$ cat src/rtl/receive_from_fx2lp_if.sv
// Pin-level bundle for receive_from_fx2lp: FX2LP slave-FIFO read side plus the
// Avalon-ST word source and the delivered-word counter.
interface receive_from_fx2lp_if #(
    parameter int unsigned COUNT_WIDTH = 32
);
    logic [31:0]            aso_out0_data;
    logic                   aso_out0_valid;
    logic                   aso_out0_ready;
    logic [7:0]             coe_fx2lp_fd;
    logic                   coe_fx2lp_slrd_n;
    logic                   coe_fx2lp_slwr_n;
    logic                   coe_fx2lp_flaga_n;
    logic                   coe_fx2lp_sloe_n;
    logic [1:0]             coe_fx2lp_fifoadr;
    logic                   coe_fx2lp_pktend_n;
    logic [COUNT_WIDTH-1:0] stat_words;

    modport master (
        output aso_out0_data, aso_out0_valid,
        input  aso_out0_ready,
        input  coe_fx2lp_fd, coe_fx2lp_flaga_n,
        output coe_fx2lp_slrd_n, coe_fx2lp_slwr_n, coe_fx2lp_sloe_n,
        output coe_fx2lp_fifoadr, coe_fx2lp_pktend_n,
        output stat_words
    );

    modport slave (
        input  aso_out0_data, aso_out0_valid,
        output aso_out0_ready,
        output coe_fx2lp_fd, coe_fx2lp_flaga_n,
        input  coe_fx2lp_slrd_n, coe_fx2lp_slwr_n, coe_fx2lp_sloe_n,
        input  coe_fx2lp_fifoadr, coe_fx2lp_pktend_n,
        input  stat_words
    );
endinterface

$ cat src/rtl/receive_from_fx2lp.sv
// Reads bytes from the FX2LP slave FIFO (sync, 8-bit) and emits little-endian
// 32-bit words on an Avalon-ST source, throttled by FIFO-empty and backpressure.
module receive_from_fx2lp #(
    parameter logic [1:0]  FIFO_ADDR   = 2'b10,
    parameter int unsigned COUNT_WIDTH = 32
) (
    input logic                  csi_clk,
    input logic                  rsi_reset,
    receive_from_fx2lp_if.master bus
);
    typedef enum logic {IDLE, ACC} state_t;

    state_t                 state_q, state_d;
    logic [1:0]             byte_idx_q, byte_idx_d;
    logic [23:0]            lanes_q, lanes_d;
    logic [31:0]            data_q, data_d;
    logic                   valid_q, valid_d;
    logic [COUNT_WIDTH-1:0] words_q, words_d;
    logic                   slot_free;
    logic                   rd_en;

    always_ff @(posedge csi_clk or posedge rsi_reset) begin
        if (rsi_reset) begin
            state_q    <= IDLE;
            byte_idx_q <= '0;
            lanes_q    <= '0;
            data_q     <= '0;
            valid_q    <= 1'b0;
            words_q    <= '0;
        end else begin
            state_q    <= state_d;
            byte_idx_q <= byte_idx_d;
            lanes_q    <= lanes_d;
            data_q     <= data_d;
            valid_q    <= valid_d;
            words_q    <= words_d;
        end
    end

    // A consumed word is replaced on the same edge when the lane-3 byte lands.
    always_comb begin
        state_d    = state_q;
        byte_idx_d = byte_idx_q;
        lanes_d    = lanes_q;
        data_d     = data_q;
        valid_d    = valid_q;
        words_d    = words_q;
        if (valid_q && bus.aso_out0_ready) begin
            valid_d = 1'b0;
        end
        if (rd_en) begin
            byte_idx_d = byte_idx_q + 2'd1;
            case (state_q)
                IDLE:    state_d = ACC;
                ACC:     if (byte_idx_q == 2'd3) state_d = IDLE;
                default: state_d = IDLE;
            endcase
            case (byte_idx_q)
                2'd0: lanes_d[7:0]   = bus.coe_fx2lp_fd;
                2'd1: lanes_d[15:8]  = bus.coe_fx2lp_fd;
                2'd2: lanes_d[23:16] = bus.coe_fx2lp_fd;
                default: begin
                    data_d  = {bus.coe_fx2lp_fd, lanes_q};
                    valid_d = 1'b1;
                    words_d = words_q + COUNT_WIDTH'(1);
                end
            endcase
        end
    end

    // Lanes 0-2 keep filling under backpressure; only the word-closing read waits.
    always_comb begin
        slot_free            = ~valid_q | bus.aso_out0_ready;
        rd_en                = bus.coe_fx2lp_flaga_n & ((byte_idx_q != 2'd3) | slot_free);
        bus.coe_fx2lp_slrd_n = rsi_reset | ~rd_en;
        bus.coe_fx2lp_sloe_n = rsi_reset;
        bus.aso_out0_data    = data_q;
        bus.aso_out0_valid   = valid_q;
        bus.stat_words       = words_q;
    end

    assign bus.coe_fx2lp_slwr_n   = 1'b1;
    assign bus.coe_fx2lp_pktend_n = 1'b1;
    assign bus.coe_fx2lp_fifoadr  = FIFO_ADDR;
endmodule

$ cat src/flat_wrapper.sv
// flat-port wrapper written by rule: the top's interface ports become plain ports
module receive_from_fx2lp_flat 
#(
    parameter logic [1:0]  FIFO_ADDR   = 2'b10,
    parameter int unsigned COUNT_WIDTH = 32
)
  (csi_clk, rsi_reset, bus_aso_out0_data, bus_aso_out0_valid, bus_aso_out0_ready, bus_coe_fx2lp_fd, bus_coe_fx2lp_flaga_n, bus_coe_fx2lp_slrd_n, bus_coe_fx2lp_slwr_n, bus_coe_fx2lp_sloe_n, bus_coe_fx2lp_fifoadr, bus_coe_fx2lp_pktend_n, bus_stat_words);
  receive_from_fx2lp_if #(.COUNT_WIDTH(COUNT_WIDTH)) bus_i ();
  input logic csi_clk;
  input logic rsi_reset;
  output wire logic [$bits(bus_i.aso_out0_data)-1:0] bus_aso_out0_data;
  output wire logic [$bits(bus_i.aso_out0_valid)-1:0] bus_aso_out0_valid;
  input wire logic [$bits(bus_i.aso_out0_ready)-1:0] bus_aso_out0_ready;
  input wire logic [$bits(bus_i.coe_fx2lp_fd)-1:0] bus_coe_fx2lp_fd;
  input wire logic [$bits(bus_i.coe_fx2lp_flaga_n)-1:0] bus_coe_fx2lp_flaga_n;
  output wire logic [$bits(bus_i.coe_fx2lp_slrd_n)-1:0] bus_coe_fx2lp_slrd_n;
  output wire logic [$bits(bus_i.coe_fx2lp_slwr_n)-1:0] bus_coe_fx2lp_slwr_n;
  output wire logic [$bits(bus_i.coe_fx2lp_sloe_n)-1:0] bus_coe_fx2lp_sloe_n;
  output wire logic [$bits(bus_i.coe_fx2lp_fifoadr)-1:0] bus_coe_fx2lp_fifoadr;
  output wire logic [$bits(bus_i.coe_fx2lp_pktend_n)-1:0] bus_coe_fx2lp_pktend_n;
  output wire logic [$bits(bus_i.stat_words)-1:0] bus_stat_words;
  assign bus_aso_out0_data = bus_i.aso_out0_data;
  assign bus_aso_out0_valid = bus_i.aso_out0_valid;
  assign bus_i.aso_out0_ready = bus_aso_out0_ready;
  assign bus_i.coe_fx2lp_fd = bus_coe_fx2lp_fd;
  assign bus_i.coe_fx2lp_flaga_n = bus_coe_fx2lp_flaga_n;
  assign bus_coe_fx2lp_slrd_n = bus_i.coe_fx2lp_slrd_n;
  assign bus_coe_fx2lp_slwr_n = bus_i.coe_fx2lp_slwr_n;
  assign bus_coe_fx2lp_sloe_n = bus_i.coe_fx2lp_sloe_n;
  assign bus_coe_fx2lp_fifoadr = bus_i.coe_fx2lp_fifoadr;
  assign bus_coe_fx2lp_pktend_n = bus_i.coe_fx2lp_pktend_n;
  assign bus_stat_words = bus_i.stat_words;
  receive_from_fx2lp #(.FIFO_ADDR(FIFO_ADDR), .COUNT_WIDTH(COUNT_WIDTH)) u_core (.csi_clk(csi_clk), .rsi_reset(rsi_reset), .bus(bus_i));
endmodule
$ cat config.mk
export PLATFORM = ihp-sg13g2
export DESIGN_NAME = receive_from_fx2lp_flat
export DESIGN_NICKNAME = d
export VERILOG_FILES = /design/src/rtl/receive_from_fx2lp_if.sv /design/src/rtl/receive_from_fx2lp.sv /design/src/flat_wrapper.sv
export SDC_FILE = /design/constraint.sdc
export NUM_CORES = 1
export LEC_CHECK = 0
export BUFFER_PORTS_ARGS = -buffer_cell sg13g2_buf_2
export CAP_MARGIN = 10
export CORE_MARGIN = 35
export CORE_UTILIZATION = 50
export CTS_BUF_LIST = sg13g2_buf_2
export CTS_CLUSTER_DIAMETER = 30
export DETAILED_ROUTE_END_ITERATION = 6
export MAX_ROUTING_LAYER = Metal4
export PLACE_DENSITY = 0.82
export SETUP_SLACK_MARGIN = 0.15
export SKIP_LAST_GASP = 1
export SYNTH_ARGS = -nofsm -noshare
export SYNTH_HDL_FRONTEND = slang
export SYNTH_SLANG_ARGS = --single-unit
$ cat constraint.sdc
create_clock -name csi_clk -period 2.6 [get_ports csi_clk]
set_input_delay 0.52 -clock csi_clk [delete_from_list [all_inputs] [get_ports csi_clk]]
set_output_delay 0.52 -clock csi_clk [all_outputs]
set_load 0.01 [all_outputs]
# After elaboration in Yosys (flattened, before gate mapping)

Cells that the tools add are included.

Logic and storage cells: 29
Input port bits: 12
Bits in registers: 91
Output and inout port bits: 71

Bitwise operators: 7
Reductions and logical operators: 7
$add $sub $neg: 2
Multiplexer cells: 3
Equality and inequality tests: 3

Operators by type and width:

| operator                | count |
|---|---|
| $add A32 B1 Y32 const B | 1 |
| $reduce_and A2 Y1       | 4 |
| $mux W1                 | 3 |
| $not A1 Y1              | 3 |
| $or A1 B1 Y1            | 3 |
| $reduce_or A3 Y1        | 1 |
| $add A2 B1 Y2 const B   | 1 |
| $eq A2 B1 Y1 const B    | 1 |
| $eq A2 B2 Y1 const B    | 1 |
| $logic_not A2 Y1        | 1 |
| $ne A2 B2 Y1 const B    | 1 |
| $and A1 B1 Y1           | 1 |
| $logic_and A1 B1 Y1     | 1 |

# Logic depth before layout (Yosys ltp)

Gate-level depths: netlist of run 1.

Depth in word-level cells: 6
Depth in mapped cells: 7
Gate-level depth less buffers: 5

# Least setup slack after synthesis of run 1

No wires, ideal clock.

Kind: input to output
Start point: input port rsi_reset
End point: output port bus_coe_fx2lp_slrd_n
Arrival: 2,207 ps
Setup slack: -127 ps
Data required time: 2,080 ps
Path buffers: 0
Stages on the path: 2
Path through: inv_1 > nand3_1

Word-level cells in the longest chain between the ends: 1

Ends and longest elaborated chain:

| item               | line                     | RTL |
|---|---|---|
| start: declaration | flat_wrapper.sv:10       | `input logic rsi_reset;` |
| $or A1 B1 Y1       | receive_from_fx2lp.sv:75 | `bus.coe_fx2lp_slrd_n = rsi_reset \| ~rd_en;` |
| end: declaration   | flat_wrapper.sv:16       | `output wire logic [$bits(bus_i.coe_fx2lp_slrd_n)-1:0] bus_coe_fx2lp_slrd_n;` |

No other way between the ends.

# Worst setup path in the final report of run 1

Start point: input port bus_aso_out0_ready
End point: register u_core.data_q[19] (netlist: u_core.bus.aso_out0_data[19])

Word-level cells in the longest chain between the ends: 4

Ends and longest elaborated chain:

| item                               | line                     | RTL |
|---|---|---|
| start: declaration                 | flat_wrapper.sv:13       | `input wire logic [$bits(bus_i.aso_out0_ready)-1:0] bus_aso_out0_ready;` |
| $or A1 B1 Y1                       | receive_from_fx2lp.sv:73 | `slot_free = ~valid_q \| bus.aso_out0_ready;` |
| $or A1 B1 Y1                       | receive_from_fx2lp.sv:74 | `rd_en = bus.coe_fx2lp_flaga_n & ((byte_idx_q != 2'd3) \| slot_free);` |
| $and A1 B1 Y1                      | receive_from_fx2lp.sv:74 |  |
| $reduce_and A2 Y1 (no source line) | --                       |  |
| end signal: assignment             | receive_from_fx2lp.sv:34 | `data_q <= data_d;` |
| end: declaration                   | receive_from_fx2lp.sv:16 | `logic [31:0] data_q, data_d;` |

No other way between the ends.
A chain may end at the register's enable or synchronous reset.

==> impl_metrics.ini, run 1 <==
[final_layout]
n_antenna_cell = 0
fin_cells = 370
drive_gt1_frac = 0.268
fin_nets = 379
area_growth_pct = 14.3

[clocking]
htreeDepth = 4
postCtsHoldBufs = 0
cts.repair.resized = 0
cts_made_buffers = 17
postCtsSetupRepairBufs = 0
cts.clk_slew.worst_paths_ps = 70
clkSinkCount = 91
clk_path_buf_depth = 2
clockRootBuffer = buf_2
cts_tree = done
clock_latency_ps = 330

[run_status]
violations = max-fanout violations
status = complete, but fails checks

[hold_path]
min_from = u_core.bus.stat_words[31]
min_to = u_core.bus.stat_words[31]
hold_path_class = reg -> reg
hold_depth = 1

[floorplan]
die_h_microns = 186
num_rows = 29
die_w_microns = 186
tap_cells = 0
start_util = 0.529
io_pins = 83
die_area_sq_um = 34400
core_sq_um = 12600

[timing]
fmax_mhz = 638
report.final.slew_viol_count = 0
tightest_slew_ps = 573
final.setup.tns_ps = 0
final_hold_viol_count = 0
drv_fanout = 1
timing.slew.headroom = 0.772
clock_skew_ps = 10.3
setup_viol = 0
finalCriticalPeriod_ps = 1570
fin_crit_sh = 0.603
rsz0062_at_grt = false

[job]
maxCapViolCount = 0

[synth]
synth_cell_types = 25
ys_seq_area_frac = 0.667
yosysTopAreaCellShare = 0.667
ys_warn_count = 1
synth_ff_type = dfrbpq_1
synth_top_cells_by_area = dfrbpq_1 (67%), mux2_1 (15%), xnor2_1 (5.9%)
synth-seq-cells = 91
synth_area_sq_um = 6680
ys_top_cells_by_count = dfrbpq_1 (91), mux2_1 (56), xnor2_1 (27)
yosysMostFrequentCell = dfrbpq_1
synth_area_leader_cell = dfrbpq_1
syn_area_per_cell_sq_um = 25.9
synth_cells = 258

[drt]
wire_per_inst_microns = 32.5
via_per_inst = 5.73
num_vias = 2120
drc = 0
antenna_left = 0
routed_wl_microns = 12000
drtIter0Drc = 67
dr.pass1.iters = 4

[power_and_ir_drop]
p_leak_uw = 0.359
p_per_area_nw_per_um2 = 511
vdd_drop_max_mv = 3.71
total_power_uw = 3900

[worst_setup_path]
r2r_cells = 6
start_kind = input pin
worstSetupEndpointType = flop
ff2ff_setup_slack_ps = 1070
crit_required_ps = 2810
critical_path_arrival_ps = 1780
reg2reg_from = u_core.bus.stat_words[0]
worstReg2RegEnd = u_core.bus.stat_words[26]
worstPathMaxFanout = 8
critical_path_class = in -> reg

[place]
place_inst = 348
dpl.hpwl_microns = 9670
place.gp.congestion = 0.636
port-buffer-count = 78

[grt]
antenna_found_initial = 0
grt_max_degree = 17
grt_remaining_overflow = 0
grt_pass1_wl_microns = 17700
grt_use_total = 0.0662
grt_pass1_vias = 2322
logic make-up after synthesis:
group,share of synthesized area
other,0.00217
muxes,0.152
buffers and inverters,0.0201
xor gates and xnor gates,0.0695
AOI/OAI and AO/OA,0.00407
and+or+nand+nor,0.0847
DFF,0.667
per-stage QoR:
step / hold WS, ps / cell area [sq um] / utilization / worst slack, ps
CTS: 293 / 7630 / 0.604 / 1030
finish: 287 / 7630 / 0.604 / 1030
global placement: 272 / 7450 / 0.590 / 740
floorplan: 285 / 6700 / - / 617
detailed placement: 273 / 7450 / 0.590 / 674
global route: 314 / 7630 / 0.604 / 920
power by group:
group          switching (uW)  internal (uW)
clock network             281            133
registers                 184           2540
logic                     307            456
total                     773           3130
layout make-up:
type / count / area [sq um]
Inverter: 4 / 23.6
Sequential cell: 91 / 4460
Multi-Input combinational cell: 149 / 2070
Clock buffer: 17 / 154
Tie cell: 4 / 29.0
Fill cell: 612 / 5000
Clock inverter: 5 / 27.2
Timing Repair Buffer: 100 / 867
routing by layer:
layer	wire length, microns	GRT usage	vias to the layer above
Metal1	-	-	1178
Metal2	7010	0.126	934
Metal3	4980	0.0713	8
Metal4	28	0	0
Metal5	0	-	-
flip-flops by register name (all words and copies together) (netlist names):
register                   count
u_core.bus.aso_out0_data      32
u_core.bus.aso_out0_valid      1
u_core.bus.stat_words         32
u_core.byte_idx_q              2
u_core.lanes_q                24
critical path: stages:
cell      delay, ps
buf_2            60
nand2b_1        100
nand4_1          70
buf_1           120
buf_1           210
buf_1           250
buf_1           250
mux2_1          200
how the worst max path moves through the flow:
stage,start,endpoint,depth (start not counted)
finish,bus_aso_out0_ready,u_core.bus.aso_out0_data[19],8
global route,u_core.bus.stat_words[1],u_core.bus.stat_words[27],6
CTS,bus_aso_out0_ready,u_core.bus.aso_out0_data[19],8
detailed placement,bus_aso_out0_ready,u_core.bus.aso_out0_data[4],8
global placement,bus_aso_out0_ready,u_core.bus.aso_out0_data[3],8
floorplan,rsi_reset,bus_coe_fx2lp_slrd_n,2
layout by cell type (no fill, tap or decap), drive strengths merged:
master  Yosys  final
xnor2      27     27
nand3      18     18
xor2        5      5
mux2       56     56
and2        3      3
nand2      11     11
and3        3      3
or2         2      2
nand4       8      8
tielo       1      1
buf        12    117
nor2        2      2
a21oi       3      3
nor4        1      1
tiehi       1      3
nor2b       1      1
inv         4      9
nand2b      1      1
dfrbpq     91     91
nor3        6      6
and4        2      2
(Power assumes the default switching activity.)
==> inputs of run 2 (changes only) <==
Clock period 2.6 ns to 1.41 ns, I/O delays scaled along.
==> impl_metrics.ini, run 2 (same netlist as run 1, synthesis figures left out) <==
[clocking]
clockRootBuffer = buf_2
cts_tree = done
clk_path_buf_depth = 2
clkSinkCount = 91
postCtsHoldBufs = 0
cts_made_buffers = 17
htreeDepth = 4
clock_latency_ps = 340
cts.clk_slew.worst_paths_ps = 70

[place]
port-buffer-count = 78
dpl.hpwl_microns = 9800
placed_area_sq_um = 7540
place.gp.congestion = 0.636

[grt]
antenna_found_initial = 0
grt_pass1_vias = 2520
grt_pass1_wl_microns = 18800
grt_use_total = 0.0693
grt_remaining_overflow = 0
grt_max_degree = 17

[final_layout]
drive_gt1_frac = 0.325
layout_common_cells = buf_2 (105), dfrbpq_1 (80), mux2_1 (56)
fill_cells = 613
area_growth_pct = 17.8
n_antenna_cell = 0
fin_nets = 400
final_util = 0.623
final_common_cell = buf_2
finish.instance_area_sq_um = 7870

[floorplan]
tap_cells = 0
die_area_sq_um = 34400
die_h_microns = 186
core_sq_um = 12600
die_w_microns = 186
num_rows = 29
start_util = 0.529
io_pins = 83

[worst_setup_path]
critPathSlowestCell = dfrbpq_1
worstSetupEndpointType = flop
crit_required_ps = 1640
worstPathMaxFanout = 6
max_stage_delay_ps = 240
crit_path_frequent_cell = nand3_1
start_kind = flop
critical_path_class = reg -> reg
critical_path_arrival_ps = 1460
path_cells = and4_1 > nand3_1 > nor4_2 > buf_2 > buf_1 > nand3_1 > xnor2_1
r2r_cells = 7

[drt]
via_per_inst = 5.82
wire_per_inst_microns = 32.2
routed_wl_microns = 12600
dr.pass1.iters = 4
num_vias = 2276
drtIter0Drc = 88
antenna_left = 0
drc = 0

[power_and_ir_drop]
vdd_drop_max_mv = 9.57
p_leak_uw = 0.347
p_per_area_nw_per_um2 = 927

[timing]
rsz0062_at_grt = true
setup_viol = 0
final.setup.tns_ps = 0
drv_fanout = 1
finalCriticalPeriod_ps = 1230
tightest_slew_ps = 579
fin_crit_sh = 0.872
clock_skew_ps = 17.4
fmax_mhz = 813
report.final.slew_viol_count = 0
hold_ws_ps = 159
timing.slew.headroom = 0.769
final_hold_viol_count = 0

[job]
maxCapViolCount = 0

[run_status]
violations = max-fanout violations
status = complete, but fails checks

[hold_path]
hold_depth = 2
hold_path_class = in -> reg
[run 2: cell count changes in the layout (fill, tap and decap cells not counted), sizes merged]
| cell | delta |
|---|---|
| buf | +21 |
[run 2: timing repair]
item                                    4_1_cts  5_1_grt
setup buffers                                 0       11
resized for setup                            10       13
endpoints found under the setup margin        8       45
pin swaps                                     2       13
[run 2: metrics by stage]
stage	total power (uW)	instances	setup slack [ps]
finish	7300	391	180
global placement	6530	358	27.7
floorplan	5860	260	183
detailed placement	6600	358	-19.0
global route	7630	391	75.9
CTS	7340	380	135
[run 2: cell type report]
type,instances,area [sq um],area share
inverter,4,27.2,0.00346
sequential,91,4480,0.569
timing repair buffer,121,1050,0.133
multi-input combinational,149,2110,0.268
clock inverter,5,27.2,0.00346
tie,4,29.0,0.00369
clock buffer,17,154,0.0196
[run 2: worst paths after layout]
kind | from | endpoint | slack (ps)
setup / recovery | u_core.bus.stat_words[16] | u_core.bus.stat_words[29] | 180
hold / removal | bus_coe_fx2lp_fd[3] | u_core.lanes_q[3] | 160
setup reg to reg | u_core.bus.stat_words[16] | u_core.bus.stat_words[29] | 180
hold reg to reg | u_core.bus.stat_words[7] | u_core.bus.stat_words[7] | 300
max in group asynchronous | rsi_reset | u_core.bus.stat_words[22] | 710
min in group asynchronous | rsi_reset | u_core.bus.stat_words[7] | 180
[run 2: per-layer routing]
layer / part of all wire / wire (microns) / GRT usage
Metal5: 0 / 0 / -
Metal2: 0.58 / 7360 / 0.130
Metal3: 0.41 / 5120 / 0.0761
Metal4: 0.0090 / 113 / 0
[run 2: where the power goes]
part	internal, uW	total (uW)	switching (uW)
logic	882	1520	638
clock network	246	767	520
registers	4700	5010	308
total	5830	7300	1470
[run 2: critical path, delay by kind of cell (launching register included)]
kind                   cells  cell delay, ps
AND/OR/NAND/NOR            4             550
buffers and inverters      2             230
XOR/XNOR                   1             100
flip-flops                 1             240
==> inputs of run 3 (changes only) <==
Settings changed: REMOVE_ABC_BUFFERS from default to 1.
==> impl_metrics.ini, run 3 (same netlist as run 1, synthesis figures left out) <==
[floorplan]
die_h_microns = 186
core_sq_um = 12600
io_pins = 83
tap_cells = 0
num_rows = 29
die_area_sq_um = 34400
die_w_microns = 186
start_util = 0.529

[grt]
grt_max_degree = 17
antenna_found_initial = 0
grt_pass1_vias = 2491
grt_use_total = 0.0704
grt_pass1_wl_microns = 18800
grt_remaining_overflow = 0

[power_and_ir_drop]
p_per_area_nw_per_um2 = 915
p_switching_uw = 1470
clockPowerShare = 0.104
vdd_drop_max_mv = 7.22
power_frac_comb = 0.212
p_sw_frac = 0.201
p_leak_uw = 0.338
power_frac_seq = 0.684
intPower_uw = 5860

[final_layout]
layout_common_cells = buf_2 (107), dfrbpq_1 (68), mux2_1 (56)
n_antenna_cell = 0
area_growth_pct = 20.0
fill_cells = 624
final_common_cell = buf_2
fin_nets = 417
drive_gt1_frac = 0.336
final_util = 0.635

[hold_path]
hold_path_class = in -> reg

[worst_setup_path]
worstSetupEndpointType = flop
worstPathMaxFanout = 6
start_kind = flop
critical_path_class = reg -> reg
crit_required_ps = 1640
critical_path_arrival_ps = 1450

[run_status]
status = complete, but fails checks
violations = max-fanout violations

[clocking]
htreeDepth = 4
cts_made_buffers = 17
clk_path_buf_depth = 2
clock_latency_ps = 350
clockRootBuffer = buf_2
clkSinkCount = 91
cts.clk_slew.worst_paths_ps = 80
cts_tree = done

[drt]
via_per_inst = 5.77
num_vias = 2354
dr.pass1.iters = 4
drc = 0
wire_per_inst_microns = 31.4
routed_wl_microns = 12800
antenna_left = 0
drtIter0Drc = 81

[timing]
timing.slew.headroom = 0.885
fin_crit_sh = 0.867
rsz0062_at_grt = true
clock_skew_ps = 12.3
tightest_slew_ps = 289
finalCriticalPeriod_ps = 1220
final_hold_viol_count = 0
setup_viol = 0
report.final.slew_viol_count = 0
drv_fanout = 1
setup_slack_ps = 187
fmax_mhz = 818

[job]
maxCapViolCount = 0

[place]
place.gp.congestion = 0.632
dpl.hpwl_microns = 9910
port-buffer-count = 78
dp_slack_ps = -65.3
run 3: final cells by class:
class	count	area, sq um	share of cell area
clock inverter	5	27.2	0.00340
tie	4	29.0	0.00362
clock buffer	17	154	0.0192
multi-input combinational	149	2080	0.260
inverter	4	21.8	0.00272
sequential	91	4500	0.561
timing repair buffer	138	1200	0.149
run 3: layer usage:
| metal | share of wire | global-route usage | wire length [microns] | up-vias |
|---|---|---|---|---|
| Metal1 | - | - | - | 1256 |
| Metal2 | 0.57 | 0.133 | 7370 | 1058 |
| Metal3 | 0.41 | 0.0758 | 5270 | 40 |
| Metal4 | 0.014 | 0.000641 | 174 | 0 |
| Metal5 | 0 | - | 0 | - |
run 3: through the flow:
stage / hold slack, ps / instances / power (uW) / TNS [ps] / area, sq um
finish: 138 / 408 / 7330 / 0 / 8010
global route: 85.2 / 408 / 7640 / 0 / 8010
CTS: 118 / 396 / 7360 / 0 / 7890
detailed placement: 276 / 364 / 6610 / -123 / 7600
global placement: 274 / 364 / 6550 / -6.38 / 7600
floorplan: 285 / 248 / 5890 / -112330 / 6580
run 3: worst max-delay path, stage by stage, from the launching register on:
cell,delay [ps]
dfrbpq_2,210
nand2b_1,70
nand4_1,110
buf_2,120
nor4_2,170
buf_2,150
buf_1,100
nand3_1,100
xnor2_1,100
run 3: final timing paths:
check / startpoint / endpoint / slack (ps) / depth (start not counted)
max in group asynchronous: rsi_reset / u_core.bus.aso_out0_data[3] / 630 / 4
hold / removal: bus_coe_fx2lp_fd[4] / u_core.bus.aso_out0_data[28] / 140 / 2
setup / recovery: u_core.bus.aso_out0_valid / u_core.bus.stat_words[29] / 190 / 8
min in group asynchronous: rsi_reset / u_core.bus.stat_words[4] / 360 / 3
hold reg to reg: u_core.bus.stat_words[31] / u_core.bus.stat_words[31] / 290 / 1
setup reg to reg: u_core.bus.aso_out0_valid / u_core.bus.stat_words[29] / 190 / 8
run 3: repair_timing:
item                       4_1_cts  5_1_grt
pin swaps                        8       11
hold buffers                     0        0
setup endpoints to repair        5       33
resized for setup               15       13
hold endpoints to repair         0        0
cloned                           0        0
setup buffers                   10       12
run 3: power groups by stage:
stage                     Combinational (uW)  Sequential [uW]  Clock, uW
final                                   1550             5010        764
after global routing                    1700             5080        869
after CTS                               1520             5050        791
after detailed placement                1510             5100          0
after global placement                  1480             5070          0
after floorplan                          770             5120          0
